### src/rtl/alu_writeback.sv
`default_nettype none
// ============================================================================
//  Module   : alu_writeback
//  Brief    : ALU result capture, Z/N/C/V flag update and 2-entry writeback
//             buffer drained by the register file over valid/ready.
//  Revision : 1.0  initial release
// ============================================================================
module alu_writeback #(
   parameter int OPTION_REG_WIDTH     = 64,
   parameter int OPTION_RF_ADDR_WIDTH = 5
) (
   input  logic                            clk,
   input  logic                            rst,
   input  logic                            flush,
   input  logic                            in_valid,
   output logic                            in_ready,
   input  logic [3:0]                      in_opcode,
   input  logic [OPTION_REG_WIDTH-1:0]     in_result,
   input  logic [OPTION_RF_ADDR_WIDTH-1:0] in_dest,
   input  logic                            in_carry,
   input  logic                            in_overflow,
   output logic                            wb_valid,
   input  logic                            wb_ready,
   output logic [OPTION_REG_WIDTH-1:0]     wb_data,
   output logic [OPTION_RF_ADDR_WIDTH-1:0] wb_addr,
   output logic                            flag_z,
   output logic                            flag_n,
   output logic                            flag_c,
   output logic                            flag_v,
   output logic [1:0]                      fill
);

   localparam logic [3:0] c_OP_CMP = 4'd0;
   localparam logic [3:0] c_OP_ADD = 4'd1;
   localparam logic [3:0] c_OP_SUB = 4'd2;

   logic [1:0]                      r_fill;
   logic [OPTION_REG_WIDTH-1:0]     r_head_data;
   logic [OPTION_RF_ADDR_WIDTH-1:0] r_head_addr;
   logic [OPTION_REG_WIDTH-1:0]     r_tail_data;
   logic [OPTION_RF_ADDR_WIDTH-1:0] r_tail_addr;
   logic                            r_z;
   logic                            r_n;
   logic                            r_c;
   logic                            r_v;

   logic w_accept;
   logic w_enq;
   logic w_deq;
   logic w_flag_op;

   // Handshake outputs come from registered occupancy only.
   assign in_ready  = (r_fill != 2'd2);
   assign wb_valid  = (r_fill != 2'd0);
   assign w_accept  = in_valid & in_ready;
   assign w_enq     = w_accept & (in_opcode != c_OP_CMP);
   assign w_deq     = wb_valid & wb_ready;
   assign w_flag_op = (in_opcode == c_OP_CMP) | (in_opcode == c_OP_ADD) |
                      (in_opcode == c_OP_SUB);

   always_ff @(posedge clk or negedge rst) begin
      if (!rst) begin
         r_fill      <= 2'd0;
         r_head_data <= '0;
         r_head_addr <= '0;
         r_tail_data <= '0;
         r_tail_addr <= '0;
      end else if (flush) begin
         r_fill <= 2'd0;
      end else begin
         case (r_fill)
            2'd0: begin
               if (w_enq) begin
                  r_head_data <= in_result;
                  r_head_addr <= in_dest;
                  r_fill      <= 2'd1;
               end
            end
            2'd1: begin
               // Simultaneous enqueue/dequeue replaces the head in place.
               if (w_enq && w_deq) begin
                  r_head_data <= in_result;
                  r_head_addr <= in_dest;
               end else if (w_enq) begin
                  r_tail_data <= in_result;
                  r_tail_addr <= in_dest;
                  r_fill      <= 2'd2;
               end else if (w_deq) begin
                  r_fill <= 2'd0;
               end
            end
            2'd2: begin
               if (w_deq) begin
                  r_head_data <= r_tail_data;
                  r_head_addr <= r_tail_addr;
                  r_fill      <= 2'd1;
               end
            end
            default: r_fill <= 2'd0;
         endcase
      end
   end

   // Flags ignore flush so a flag op accepted alongside a kill still lands.
   always_ff @(posedge clk or negedge rst) begin
      if (!rst) begin
         r_z <= 1'b0;
         r_n <= 1'b0;
         r_c <= 1'b0;
         r_v <= 1'b0;
      end else if (w_accept && w_flag_op) begin
         r_z <= (in_result == '0);
         r_n <= in_result[OPTION_REG_WIDTH-1];
         r_c <= in_carry;
         r_v <= in_overflow;
      end
   end

   assign wb_data = r_head_data;
   assign wb_addr = r_head_addr;
   assign flag_z  = r_z;
   assign flag_n  = r_n;
   assign flag_c  = r_c;
   assign flag_v  = r_v;
   assign fill    = r_fill;

endmodule
`default_nettype wire

### config.mk
export PLATFORM = asap7
export DESIGN_NAME = alu_writeback
export DESIGN_NICKNAME = d
export VERILOG_FILES = /design/src/rtl/alu_writeback.sv
export SDC_FILE = /design/constraint.sdc
export NUM_CORES = 1
export LEC_CHECK = 0
export BUFFER_PORTS_ARGS = -buffer_cell BUFx4_ASAP7_75t_R
export CAP_MARGIN = 25
export CORE_ASPECT_RATIO = 1.2
export CORE_MARGIN = 1
export CORE_UTILIZATION = 58
export CORNER = BC
export CTS_BUF_LIST = BUFx8_ASAP7_75t_R
export DETAILED_ROUTE_END_ITERATION = 16
export PLACE_DENSITY = 0.94
export SLEW_MARGIN = 15
export SYNTH_ARGS = -nofsm -noshare
export SYNTH_HDL_FRONTEND = slang
export SYNTH_SLANG_ARGS = --single-unit
### constraint.sdc
# times in ps, capacitances in fF
create_clock -name clk -period 240 [get_ports clk]
set_clock_uncertainty 10 [all_clocks]
set_input_delay 48 -clock clk [delete_from_list [all_inputs] [get_ports clk]]
set_output_delay 48 -clock clk [all_outputs]
set_load 1 [all_outputs]
**After elaboration in Yosys (flattened, before gate mapping)**

Cells that the tools add are included.

- Flip-flop bits (word level): 144
- Bits in latches: 0
- Bits in writable memories: 0
- ROM bits: 0
- Bits of input ports: 80
- Output and inout bits: 77
- Memories: 0

- $add $sub $neg: 0
- Multipliers: 0
- Divide/modulo/power cells: 0
- Magnitude comparators: 0
- Equal/unequal tests: 12
- Shifts and indexed selects: 0
- Mux-type cells: 15
- Bitwise operators: 7
- Reduce and logical (&&, ||, !) cells: 11

Operators by type and width:

| kind | number |
|---|---|
| $mux W64 | 3 |
| $pmux W64 S3 | 1 |
| $logic_not A64 Y1 | 1 |
| $mux W5 | 3 |
| $pmux W5 S3 | 1 |
| $mux W2 | 6 |
| $ne A3 B3 Y1 const B | 3 |
| $ne A2 B2 Y1 const B | 4 |
| $reduce_and A4 Y1 | 2 |
| $pmux W2 S3 | 1 |
| $reduce_and A5 Y1 | 1 |
| $eq A4 B1 Y1 const B | 1 |
| $eq A4 B2 Y1 const B | 1 |
| $logic_not A4 Y1 | 1 |
| $ne A4 B4 Y1 const B | 1 |
| $reduce_bool A4 Y1 | 1 |
| $and A1 B1 Y1 | 3 |
| $reduce_bool A3 Y1 | 1 |
| $eq A2 B1 Y1 const B | 1 |
| $eq A2 B2 Y1 const B | 1 |
| $logic_and A1 B1 Y1 | 2 |
| $logic_not A2 Y1 | 1 |
| $not A1 Y1 | 2 |
| $or A1 B1 Y1 | 2 |
| $reduce_bool A2 Y1 | 1 |

**Longest topological paths before layout**

Gate-level depths: netlist of the first run.

- Word-level depth: 7
- Mapped depth: 8

**Worst setup path after synthesis of the first run**

No wires, ideal clock.

- Path kind: input to register
- Start point: in in_opcode[1]
- End point: reg r_head_data[10] (netlist: wb_data[10])
- Library setup time: 14.6 ps
- Arrival time: 185.9 ps
- Data required time: 215.4 ps
- Setup slack: 29.4 ps
- Stages: 7
- Path buffers: 3
- Path through: OR4x1 -> AO32x1 -> BUFx6f -> NAND2x2 -> BUFx6f -> BUFx6f -> OA21x2

- Word-level cells in the longest chain between the ends: 5
- Elaborated cells on any way between the ends: 6

RTL lines:

| item | RTL line | RTL |
|---|---|---|
| from (decl) | 17 | `input logic [3:0] in_opcode,` |
| $reduce_bool A4 Y1 (*) | 56 | `assign w_enq = w_accept & (in_opcode != c_OP_CMP);` |
| $and A1 B1 Y1 (*) | 56 |  |
| $logic_and A1 B1 Y1 | 81 | `if (w_enq && w_deq) begin` |
| $ne A2 B2 Y1 (no source line) | n/a |  |
| $reduce_and A5 Y1 (no source line) (*) | n/a |  |
| to (signal assigned) | 74 | `r_head_data <= in_result;` |
| to (signal assigned) | 82 | `r_head_data <= in_result;` |
| to (signal assigned) | 94 | `r_head_data <= r_tail_data;` |
| to (decl) | 38 | `logic [OPTION_REG_WIDTH-1:0] r_head_data;` |

Every way passes the cells marked *; elsewhere a longest branch is shown, timed or not.
A chain may end at the register's enable or synchronous reset.

**Worst setup path after layout of the first run**

- Start point: reg r_fill[0] (netlist: fill[0])
- End point: out in_ready

- Word-level cells in the longest chain between the ends: 1

RTL lines:

| item | RTL line | RTL |
|---|---|---|
| from (decl) | 37 | `logic [1:0] r_fill;` |
| from (signal assigned) | 63 | `r_fill <= 2'd0;` |
| from (signal assigned) | 69 | `r_fill <= 2'd0;` |
| from (signal assigned) | 76 | `r_fill <= 2'd1;` |
| $ne A2 B2 Y1 | 53 | `assign in_ready = (r_fill != 2'd2);` |
| to (decl) | 16 | `output logic in_ready,` |

No other way between the ends.

==> summary.txt, run 1 <==
Synth
  – Ys Warns: 1
  – Top cell type's share of synthesized area: 0.5016
  – Top cell types by occurrence after synthesis: 207 x AO21x1, 147 x INVx1, 144 x DFFASRHQNx1
  – Syn Area/Cell: 0.1327 µm²
  – Most common cell in the netlist: AO21x1
  – Area leader, netlist: DFFASRHQNx1
  – Synth top area cells: DFFASRHQNx1 50%, AO21x1 17%, OA21x2 7.2%, NOR2x1 5.9%, INVx1 5.9%
  – Mapped Area: 108.8 µm²
  – Synth cell types: 23
  – Register bit total from synthesis: 144
  – Post-synthesis sequential area ratio: 0.5016
  – Synth async-reset ratio: 1.000
  – Top_reg_cell synth: DFFASRHQNx1
  – Post-Synthesis Cells: 820

Cells and area
  – Fillers: 876
  – Nets@finish: 1,189
  – Diode count: 0
  – Final instance area: 137.8 µm²
  – Layout cell share with drive strength beyond 1: 0.2736
  – Layout Area Growth over Synthesis: 26.61%

Clocking
  – H-tree levels: 4
  – Post-CTS Setup Inserts: 1
  – CTS tree: done
  – Worst-path clk slew: 13 ps
  – Clk Latency, worst-skew pair: 50 ps
  – Total CTS buffers: 17
  – Number of gates resized after cts: 0
  – Hold bufs inserted after CTS: 0
  – CTS Buffer Depth: 2
  – Root Buffer: BUFx8
  – Total clock sinks: 144

Timing
  – Endpoints failing setup: 0
  – Fin. Hold Viols: 1
  – Actual slew at the worst max-slew pin: 119.3 ps
  – Max-slew violation count: 0
  – Fin Hold WS: -0.1355 ps
  – Fin crit share: 0.9533
  – Setup TNS: 0 ps
  – Unrepaired setup endpoints after global routing: no
  – Fin crit period: 228.8 ps
  – Worst slew margin: 0.6271
  – Max Fclk: 4371 MHz

Place
  – I/O Buffers: 156
  – Placed cell area: 133.2 µm²
  – Dpl hpwl: 1.825 mm
  – Final GP Congestion: 0.5687

Critical path
  – Worst-path maximum fanout: 10
  – FF-to-FF End: wb_data[58]
  – Critical path class: reg -> out
  – Reg2Reg Setup Slack: 14 ps
  – Crit. Startpoint: fill[0]
  – Critical path's largest stage delay: 52 ps
  – R2r worst-path depth: 6
  – Req. time, crit path: 182 ps
  – Worst Path Arrival: 171 ps
  – Crit path capture type: primary output
  – Cell chain of the critical path: BUFx3 -> NAND2x2 -> BUFx4
  – Critical-path top delay cell: DFFASRHQNx1
  – Crit Reg-Reg Startpoint: fill[1]
  – CP Launch Type: register

Routing
  – Via/cell ratio: 6.795
  – DRT Pass-1 Iters: 4
  – DR DRC count: 0
  – Post-route ant nets: 0
  – WL final: 2.473 mm
  – Avg WL per Cell: 2.007 µm
  – DR iter-0 viols: 252
  – Via Count: 8,371

GRT
  – First-pass GRT wire length: 3.951 mm
  – Total gr overflow: 0
  – Vias in the first global route: 8,052
  – Tot GR Track Use: 0.1257
  – Pin count of the biggest net entering global routing: 48

Run status
  – Failing checks: negative hold slack
  – Outcome: finished, violations left

Power and ir drop
  – Power Density: 22,110 nW/µm²
  – Lkg Pwr: 67.35 nW
  – VDD IR-drop max: 5565 µV

Die
  – Die Area: 246.6 µm²
  – Die W: 14.50 µm
  – Die height: 17.01 µm
  – Row count: 55
  – Placeable Area: 185.2 µm²
  – Initial Util: 0.5875
  – IO Pins: 157

Job
  – Total of max-cap violations: 0

Min path
  – Hold Crit Class: in -> async
-- layout make-up --
class                   count  area (µm²)  share of cell area
inverters                 147       6.459             0.04688
clock inverters            12       1.021            0.007407
well taps                 110       3.208             0.02328
multi-input cells         466       42.91              0.3114
repair buffers            189       19.80              0.1437
flip-flops and latches    144       54.59              0.3962
tie cells                 144       6.299             0.04571
clock buffers              20       3.499             0.02540
-- how the worst max path moves through the flow --
stage / slack (ps) / to / cells past startpoint
2_1_floorplan: 29 / wb_data[10] / 7
3_3_place_gp: 8 / wb_data[58] / 6
3_5_place_dp: 6 / wb_data[57] / 6
4_1_cts: 11 / in_ready / 3
5_1_grt: 5 / in_ready / 3
6_report: 11 / in_ready / 3
-- cell families after synthesis --
kind of cell,Yosys count,share of synthesized area
AOI/OAI and AO/OA,289,0.2462
buffers and inverters,209,0.1045
and+or+nand+nor,177,0.1472
DFF,144,0.5016
other,1,0.0004019
-- power breakdown --
part | leakage (nW) | switching, mW | internal (mW)
registers | 17.3 | 0.140 | 1.15
logic | 46.3 | 0.417 | 0.564
clock network | 3.79 | 0.366 | 0.404
total | 67.3 | 0.923 | 2.12
-- stage by stage --
step	setup slack, ps	power [mW]	utilization	instances
final	11.20	3.046	0.7438	1232
after global routing	4.689	3.129	0.7438	1232
after CTS	10.87	3.046	0.7438	1232
after detailed placement	5.982	2.286	0.7189	1199
after global placement	8.443	2.263	0.7189	1199
after floorplan	29.41	1.966	-	963
-- metal layers --
layer | vias up | GRT usage | wire, µm
M5 | 0 | 0.04976 | 129
M1 | 3111 | - | -
M3 | 757 | 0.2665 | 1261
M2 | 4375 | 0.2604 | 721
M6 | 0 | 0 | 0
M7 | - | 0 | 0
M4 | 128 | 0.04102 | 361
-- sequential cells by signal, summed over array words and instances (netlist names) --
signal       cells
r_tail_data     64
flag_v           1
fill             2
r_tail_addr      5
flag_c           1
flag_n           1
wb_data         64
wb_addr          5
flag_z           1
-- cell usage in the layout (no fill, tap or decap), types with 3 or more instances in the layout --
| cell | count |
|---|---|
| BUFx4 | 156 |
| BUFx6f | 17 |
| INVx1 | 145 |
| AO21x1 | 207 |
| OR4x1 | 16 |
| TIEHIx1 | 144 |
| BUFx3 | 16 |
| INVx2 | 3 |
| BUFx8 | 20 |
| OA21x2 | 77 |
| OR3x1 | 4 |
| AND3x1 | 71 |
| DFFASRHQNx1 | 144 |
| NOR2x1 | 74 |
| INVx5 | 5 |
| INVx3 | 5 |
-- critical path, delay by kind of cell (launching register included) --
family | cells | cell delay, ps
DFF | 1 | 52
buffers and inverters | 2 | 50
and+or+nand+nor | 1 | 19
No activity file was read; power rests on OpenSTA's default activity.
==> run 2, diff against run 1 <==
- CORE_UTILIZATION: 58 -> 57
- CTS_BUF_LIST: BUFx8_ASAP7_75t_R -> not set
- PLACE_DENSITY: 0.94 -> 0.92
- clock period: 240 -> 260 ps (I/O delays scaled with it)
==> summary.txt, run 2 (same netlist as run 1, synthesis figures left out) <==
Cells and area
  – Layout cell share with drive strength beyond 1: 0.3093
  – Diode count: 0
  – Commonest non-fill, non-tap cells in the layout: 207 x AO21x1, 157 x BUFx4, 145 x INVx1, 144 x DFFASRHQNx1, 144 x TIEHIx1
  – Cell Count, Final, Fillers Out: 1,290
  – Final instance area: 143.2 µm²
  – Final core occ: 0.7664
  – Nets@finish: 1,247
  – Commonest non-fill, non-tap cell in the layout: AO21x1
  – Layout Area Growth over Synthesis: 31.58%

Routing
  – M4 Routed Length: 374 µm
  – Avg WL per Cell: 1.993 µm
  – DR iter-0 viols: 219
  – Via/cell ratio: 6.853
  – WL final: 2.571 mm
  – Uppermost layer routed: M5
  – M3 WL: 1.317 mm
  – Post-route ant nets: 0
  – Via Count: 8,840
  – DRT Pass-1 Iters: 4
  – DR DRC count: 0
  – DRT M2 WL: 779 µm

Power and ir drop
  – Switching share of total power: 0.2818
  – Tot Pwr: 3.021 mW
  – Clk pwr share: 0.297
  – Power Density: 21,100 nW/µm²
  – Seq pwr share: 0.395
  – Logic pwr share: 0.308
  – Internal cell power: 2.170 mW
  – VDD IR-drop max: 6463 µV
  – Lkg Pwr: 71.08 nW
  – Total net switching power: 851.2 µW

Die
  – Row count: 55
  – Die W: 14.61 µm
  – Initial Util: 0.5824
  – Die Area: 250.4 µm²
  – Placeable Area: 186.8 µm²
  – Die height: 17.14 µm
  – IO Pins: 157

Critical path
  – Crit Reg-Reg Startpoint: fill[0]
  – CP Launch Type: register
  – Crit path capture type: primary output
  – Worst-path maximum fanout: 50
  – Reg2Reg Setup Slack: 38 ps
  – Worst Setup EP: in_ready
  – R2r worst-path depth: 6
  – Critical path class: reg -> out
  – Req. time, crit path: 198 ps
  – Worst Path Arrival: 188 ps
  – Crit. Startpoint: fill[0]
  – FF-to-FF End: wb_addr[1]

Timing
  – Unrepaired setup endpoints after global routing: no
  – Worst slew margin: 0.5874
  – Setup TNS: 0 ps
  – Endpoints failing setup: 0
  – Fin Hold WS: 0.8948 ps
  – Fin. Hold Viols: 0
  – Fin crit share: 0.9608
  – Worst setup margin: 10.19 ps
  – Fin crit period: 249.8 ps
  – Max-slew violation count: 0
  – Actual slew at the worst max-slew pin: 132.0 ps
  – Max Fclk: 4003 MHz

GRT
  – Tot GR Track Use: 0.1262
  – First-pass GRT wire length: 4.086 mm
  – Vias in the first global route: 8,153
  – Pin count of the biggest net entering global routing: 61
  – Total gr overflow: 0

Clocking
  – Total CTS buffers: 17
  – CTS tree: done
  – Root Buffer: BUFx4
  – H-tree levels: 4
  – Worst-path clk slew: 11 ps
  – CTS Buffer Depth: 2
  – Total clock sinks: 144
  – Number of gates resized after cts: 0
  – Clk Latency, worst-skew pair: 62 ps

Place
  – I/O Buffers: 156
  – Dpl hpwl: 1.776 mm
  – Placed cell area: 132.6 µm²
  – Dpl ws: 24.03 ps
  – Cells after DPL: 1,190
  – Final GP Congestion: 0.5549

Min path
  – Hold Crit Class: in -> async

Run status
  – Outcome: finished, final reports clean

Job
  – Total of max-cap violations: 0
run 2: cell count changes in the layout (fill, tap and decap cells not counted), sizes merged:
cell / before / now
INV: 159 / 153
BUF: 209 / 273
run 2: metal layers:
layer | vias up | GRT usage
M1 | 3227 | -
M2 | 4708 | 0.2826
M3 | 795 | 0.2631
M4 | 110 | 0.03546
M5 | 0 | 0.03719
M6 | 0 | 0
M7 | - | 0
run 2: final cells by class:
cell class                      instances  area, µm²
Inverter                              147      6.459
Tap cell                              110      3.208
Clock inverter                          6     0.4520
Timing Repair Buffer                  247      24.09
Multi-Input combinational cell        466      42.91
Clock buffer                           26      5.190
Fill cell                             858      43.65
Tie cell                              144      6.299
Sequential cell                       144      54.59
run 2: repair_timing:
item                                   4_1_cts  5_1_grt
hold buffers                                48       18
endpoints found under the hold margin       55       18
setup buffers                                2        0
setup endpoints to repair                    2        0
run 2: how the worst min path moves through the flow:
stage,start,end,slack [ps]
6_report,rst,wb_data[9],0.9
5_1_grt,in_result[56],r_tail_data[56],0.02
3_5_place_dp,flag_n,flag_n,39
4_1_cts,in_result[21],r_tail_data[21],0.02
3_3_place_gp,flag_v,flag_v,39
2_1_floorplan,rst,fill[0],25
run 2: critical path, cell delays in order (launching register included):
cell and delay, ps:
DFFASRHQNx1 47, BUFx6f 28, NAND2x2 21, BUFx4 22
run 2: power groups by stage:
stage / logic (mW) / clock network, mW / registers, mW
global placement: 0.883 / 0 / 1.20
CTS: 0.922 / 0.899 / 1.19
global route: 0.972 / 0.923 / 1.20
detailed placement: 0.898 / 0 / 1.21
floorplan: 0.621 / 0 / 1.19
finish: 0.930 / 0.897 / 1.19
==> run 3, diff against run 2 <==
- CORE_UTILIZATION: 57 -> 45
- PLACE_DENSITY: 0.92 -> 0.78
==> summary.txt, run 3 (same netlist as run 1, synthesis figures left out) <==
Run status
  – Outcome: finished, final reports clean

Place
  – Dpl hpwl: 1.812 mm
  – Final GP Congestion: 0.5559
  – I/O Buffers: 156

Critical path
  – Crit path capture type: primary output
  – Worst Path Arrival: 184 ps
  – Critical path class: reg -> out
  – Req. time, crit path: 198 ps
  – CP Launch Type: register
  – Crit Reg-Reg Startpoint: fill[1]
  – Worst-path maximum fanout: 36
  – Crit. Startpoint: fill[1]

Cells and area
  – Layout cell share with drive strength beyond 1: 0.3157
  – Commonest non-fill, non-tap cells in the layout: 207 x AO21x1, 157 x BUFx4, 145 x INVx1, 144 x DFFASRHQNx1, 144 x TIEHIx1
  – Sequential cell area: 54.59 µm²
  – Fillers: 1,247
  – Layout Area Growth over Synthesis: 32.13%
  – Footprint of the multi-input gates: 42.91 µm²
  – Nets@finish: 1,258
  – Commonest non-fill, non-tap cell in the layout: AO21x1
  – Diode count: 0

Power and ir drop
  – VDD IR-drop max: 7311 µV
  – Power Density: 20,480 nW/µm²
  – Lkg Pwr: 71.29 nW
  – Tot Pwr: 2.944 mW

Die
  – Die Area: 308.3 µm²
  – IO Pins: 157
  – Die W: 16.20 µm
  – Placeable Area: 236.8 µm²
  – Die height: 19.04 µm
  – Initial Util: 0.4595
  – Row count: 62

Clocking
  – Total CTS buffers: 17
  – CTS tree: done
  – H-tree levels: 4
  – Clk Latency, worst-skew pair: 62 ps
  – Worst-path clk slew: 12 ps
  – Total clock sinks: 144
  – Root Buffer: BUFx4
  – CTS Buffer Depth: 2

Routing
  – M3 WL: 1.310 mm
  – Avg WL per Cell: 1.967 µm
  – DR DRC count: 0
  – DRT Pass-1 Iters: 4
  – WL final: 2.586 mm
  – M4 Routed Length: 308 µm
  – Via/cell ratio: 6.590
  – DR iter-0 viols: 174
  – Via Count: 8,666
  – Post-route ant nets: 0
  – DRT M2 WL: 856 µm

GRT
  – Total gr overflow: 0
  – First-pass GRT wire length: 4.091 mm
  – Tot GR Track Use: 0.1032
  – Pin count of the biggest net entering global routing: 70
  – Vias in the first global route: 8,131

Timing
  – Fin crit period: 245.7 ps
  – Actual slew at the worst max-slew pin: 120.2 ps
  – Fin. Hold Viols: 0
  – Setup TNS: 0 ps
  – Worst slew margin: 0.6243
  – Endpoints failing setup: 0
  – Unrepaired setup endpoints after global routing: no
  – Max-slew violation count: 0
  – Max Fclk: 4070 MHz
  – Fin crit share: 0.9449

Min path
  – Hold Crit Class: in -> reg
  – Min-delay src: in_result[54]

Job
  – Total of max-cap violations: 0
-- run 3: cell types whose count changed in the layout (fill, tap and decap cells not counted), sizes merged --
cell,previous run,this run
BUF,273,280
INV,153,157
-- run 3: worst max-delay path: stages (launching register included) --
cell         delay (ps)
DFFASRHQNx1          47
INVx2                18
BUFx6f               27
BUFx4                26
-- run 3: stage by stage --
| step | std cells | setup WS, ps | hold slack [ps] | area (µm²) | util |
|---|---|---|---|---|---|
| finish | 1315 | 14.32 | 2.871 | 143.8 | 0.6071 |
| global route | 1315 | 6.654 | 0.2071 | 143.8 | 0.6071 |
| global placement | 1210 | 23.72 | 41.74 | 133.3 | 0.5627 |
| floorplan | 963 | 45.41 | 25.10 | 115.1 | - |
| detailed placement | 1210 | 19.45 | 41.78 | 133.3 | 0.5627 |
| CTS | 1312 | 4.695 | 0.02612 | 143.5 | 0.6061 |
-- run 3: layout make-up --
cell class                      count  area share
Sequential cell                   144      0.3796
Inverter                          147     0.04492
Multi-Input combinational cell    466      0.2984
Clock buffer                       22     0.02930
Tie cell                          144     0.04380
Clock inverter                     10    0.006287
Timing Repair Buffer              258      0.1725
Tap cell                          124     0.02515
-- run 3: worst paths after layout --
kind / endpoint / slack [ps] / cells past startpoint
max reg2reg: wb_addr[3] / 28 / 6
max in group asynchronous: r_tail_addr[0] / 159 / 3
min reg2reg: flag_v / 42 / 2
min: r_tail_data[54] / 3 / 2
max: fill[1] / 14 / 3
min in group asynchronous: wb_data[10] / 7 / 2
-- run 3: layer usage --
| layer | track usage | vias up | share of wire |
|---|---|---|---|
| M2 | 0.2248 | 4667 | 0.33 |
| M6 | 0 | 0 | 0 |
| M1 | - | 3249 | - |
| M5 | 0.03311 | 0 | 0.043 |
| M7 | 0 | - | 0 |
| M4 | 0.03194 | 105 | 0.12 |
| M3 | 0.2152 | 645 | 0.51 |
-- run 3: power by group --
group / switching, mW / leakage [nW] / total (mW) / internal (mW)
combinational: 0.389 / 49.4 / 0.927 / 0.537
sequential: 0.124 / 17.3 / 1.19 / 1.07
clock: 0.353 / 4.66 / 0.827 / 0.475
-- run 3: repair_timing --
item                                   CTS  global route
setup endpoints to repair                2             1
endpoints found under the hold margin   82             3
setup buffers                            2             0
gates resized for setup                  2             2
hold buffers                            68             3
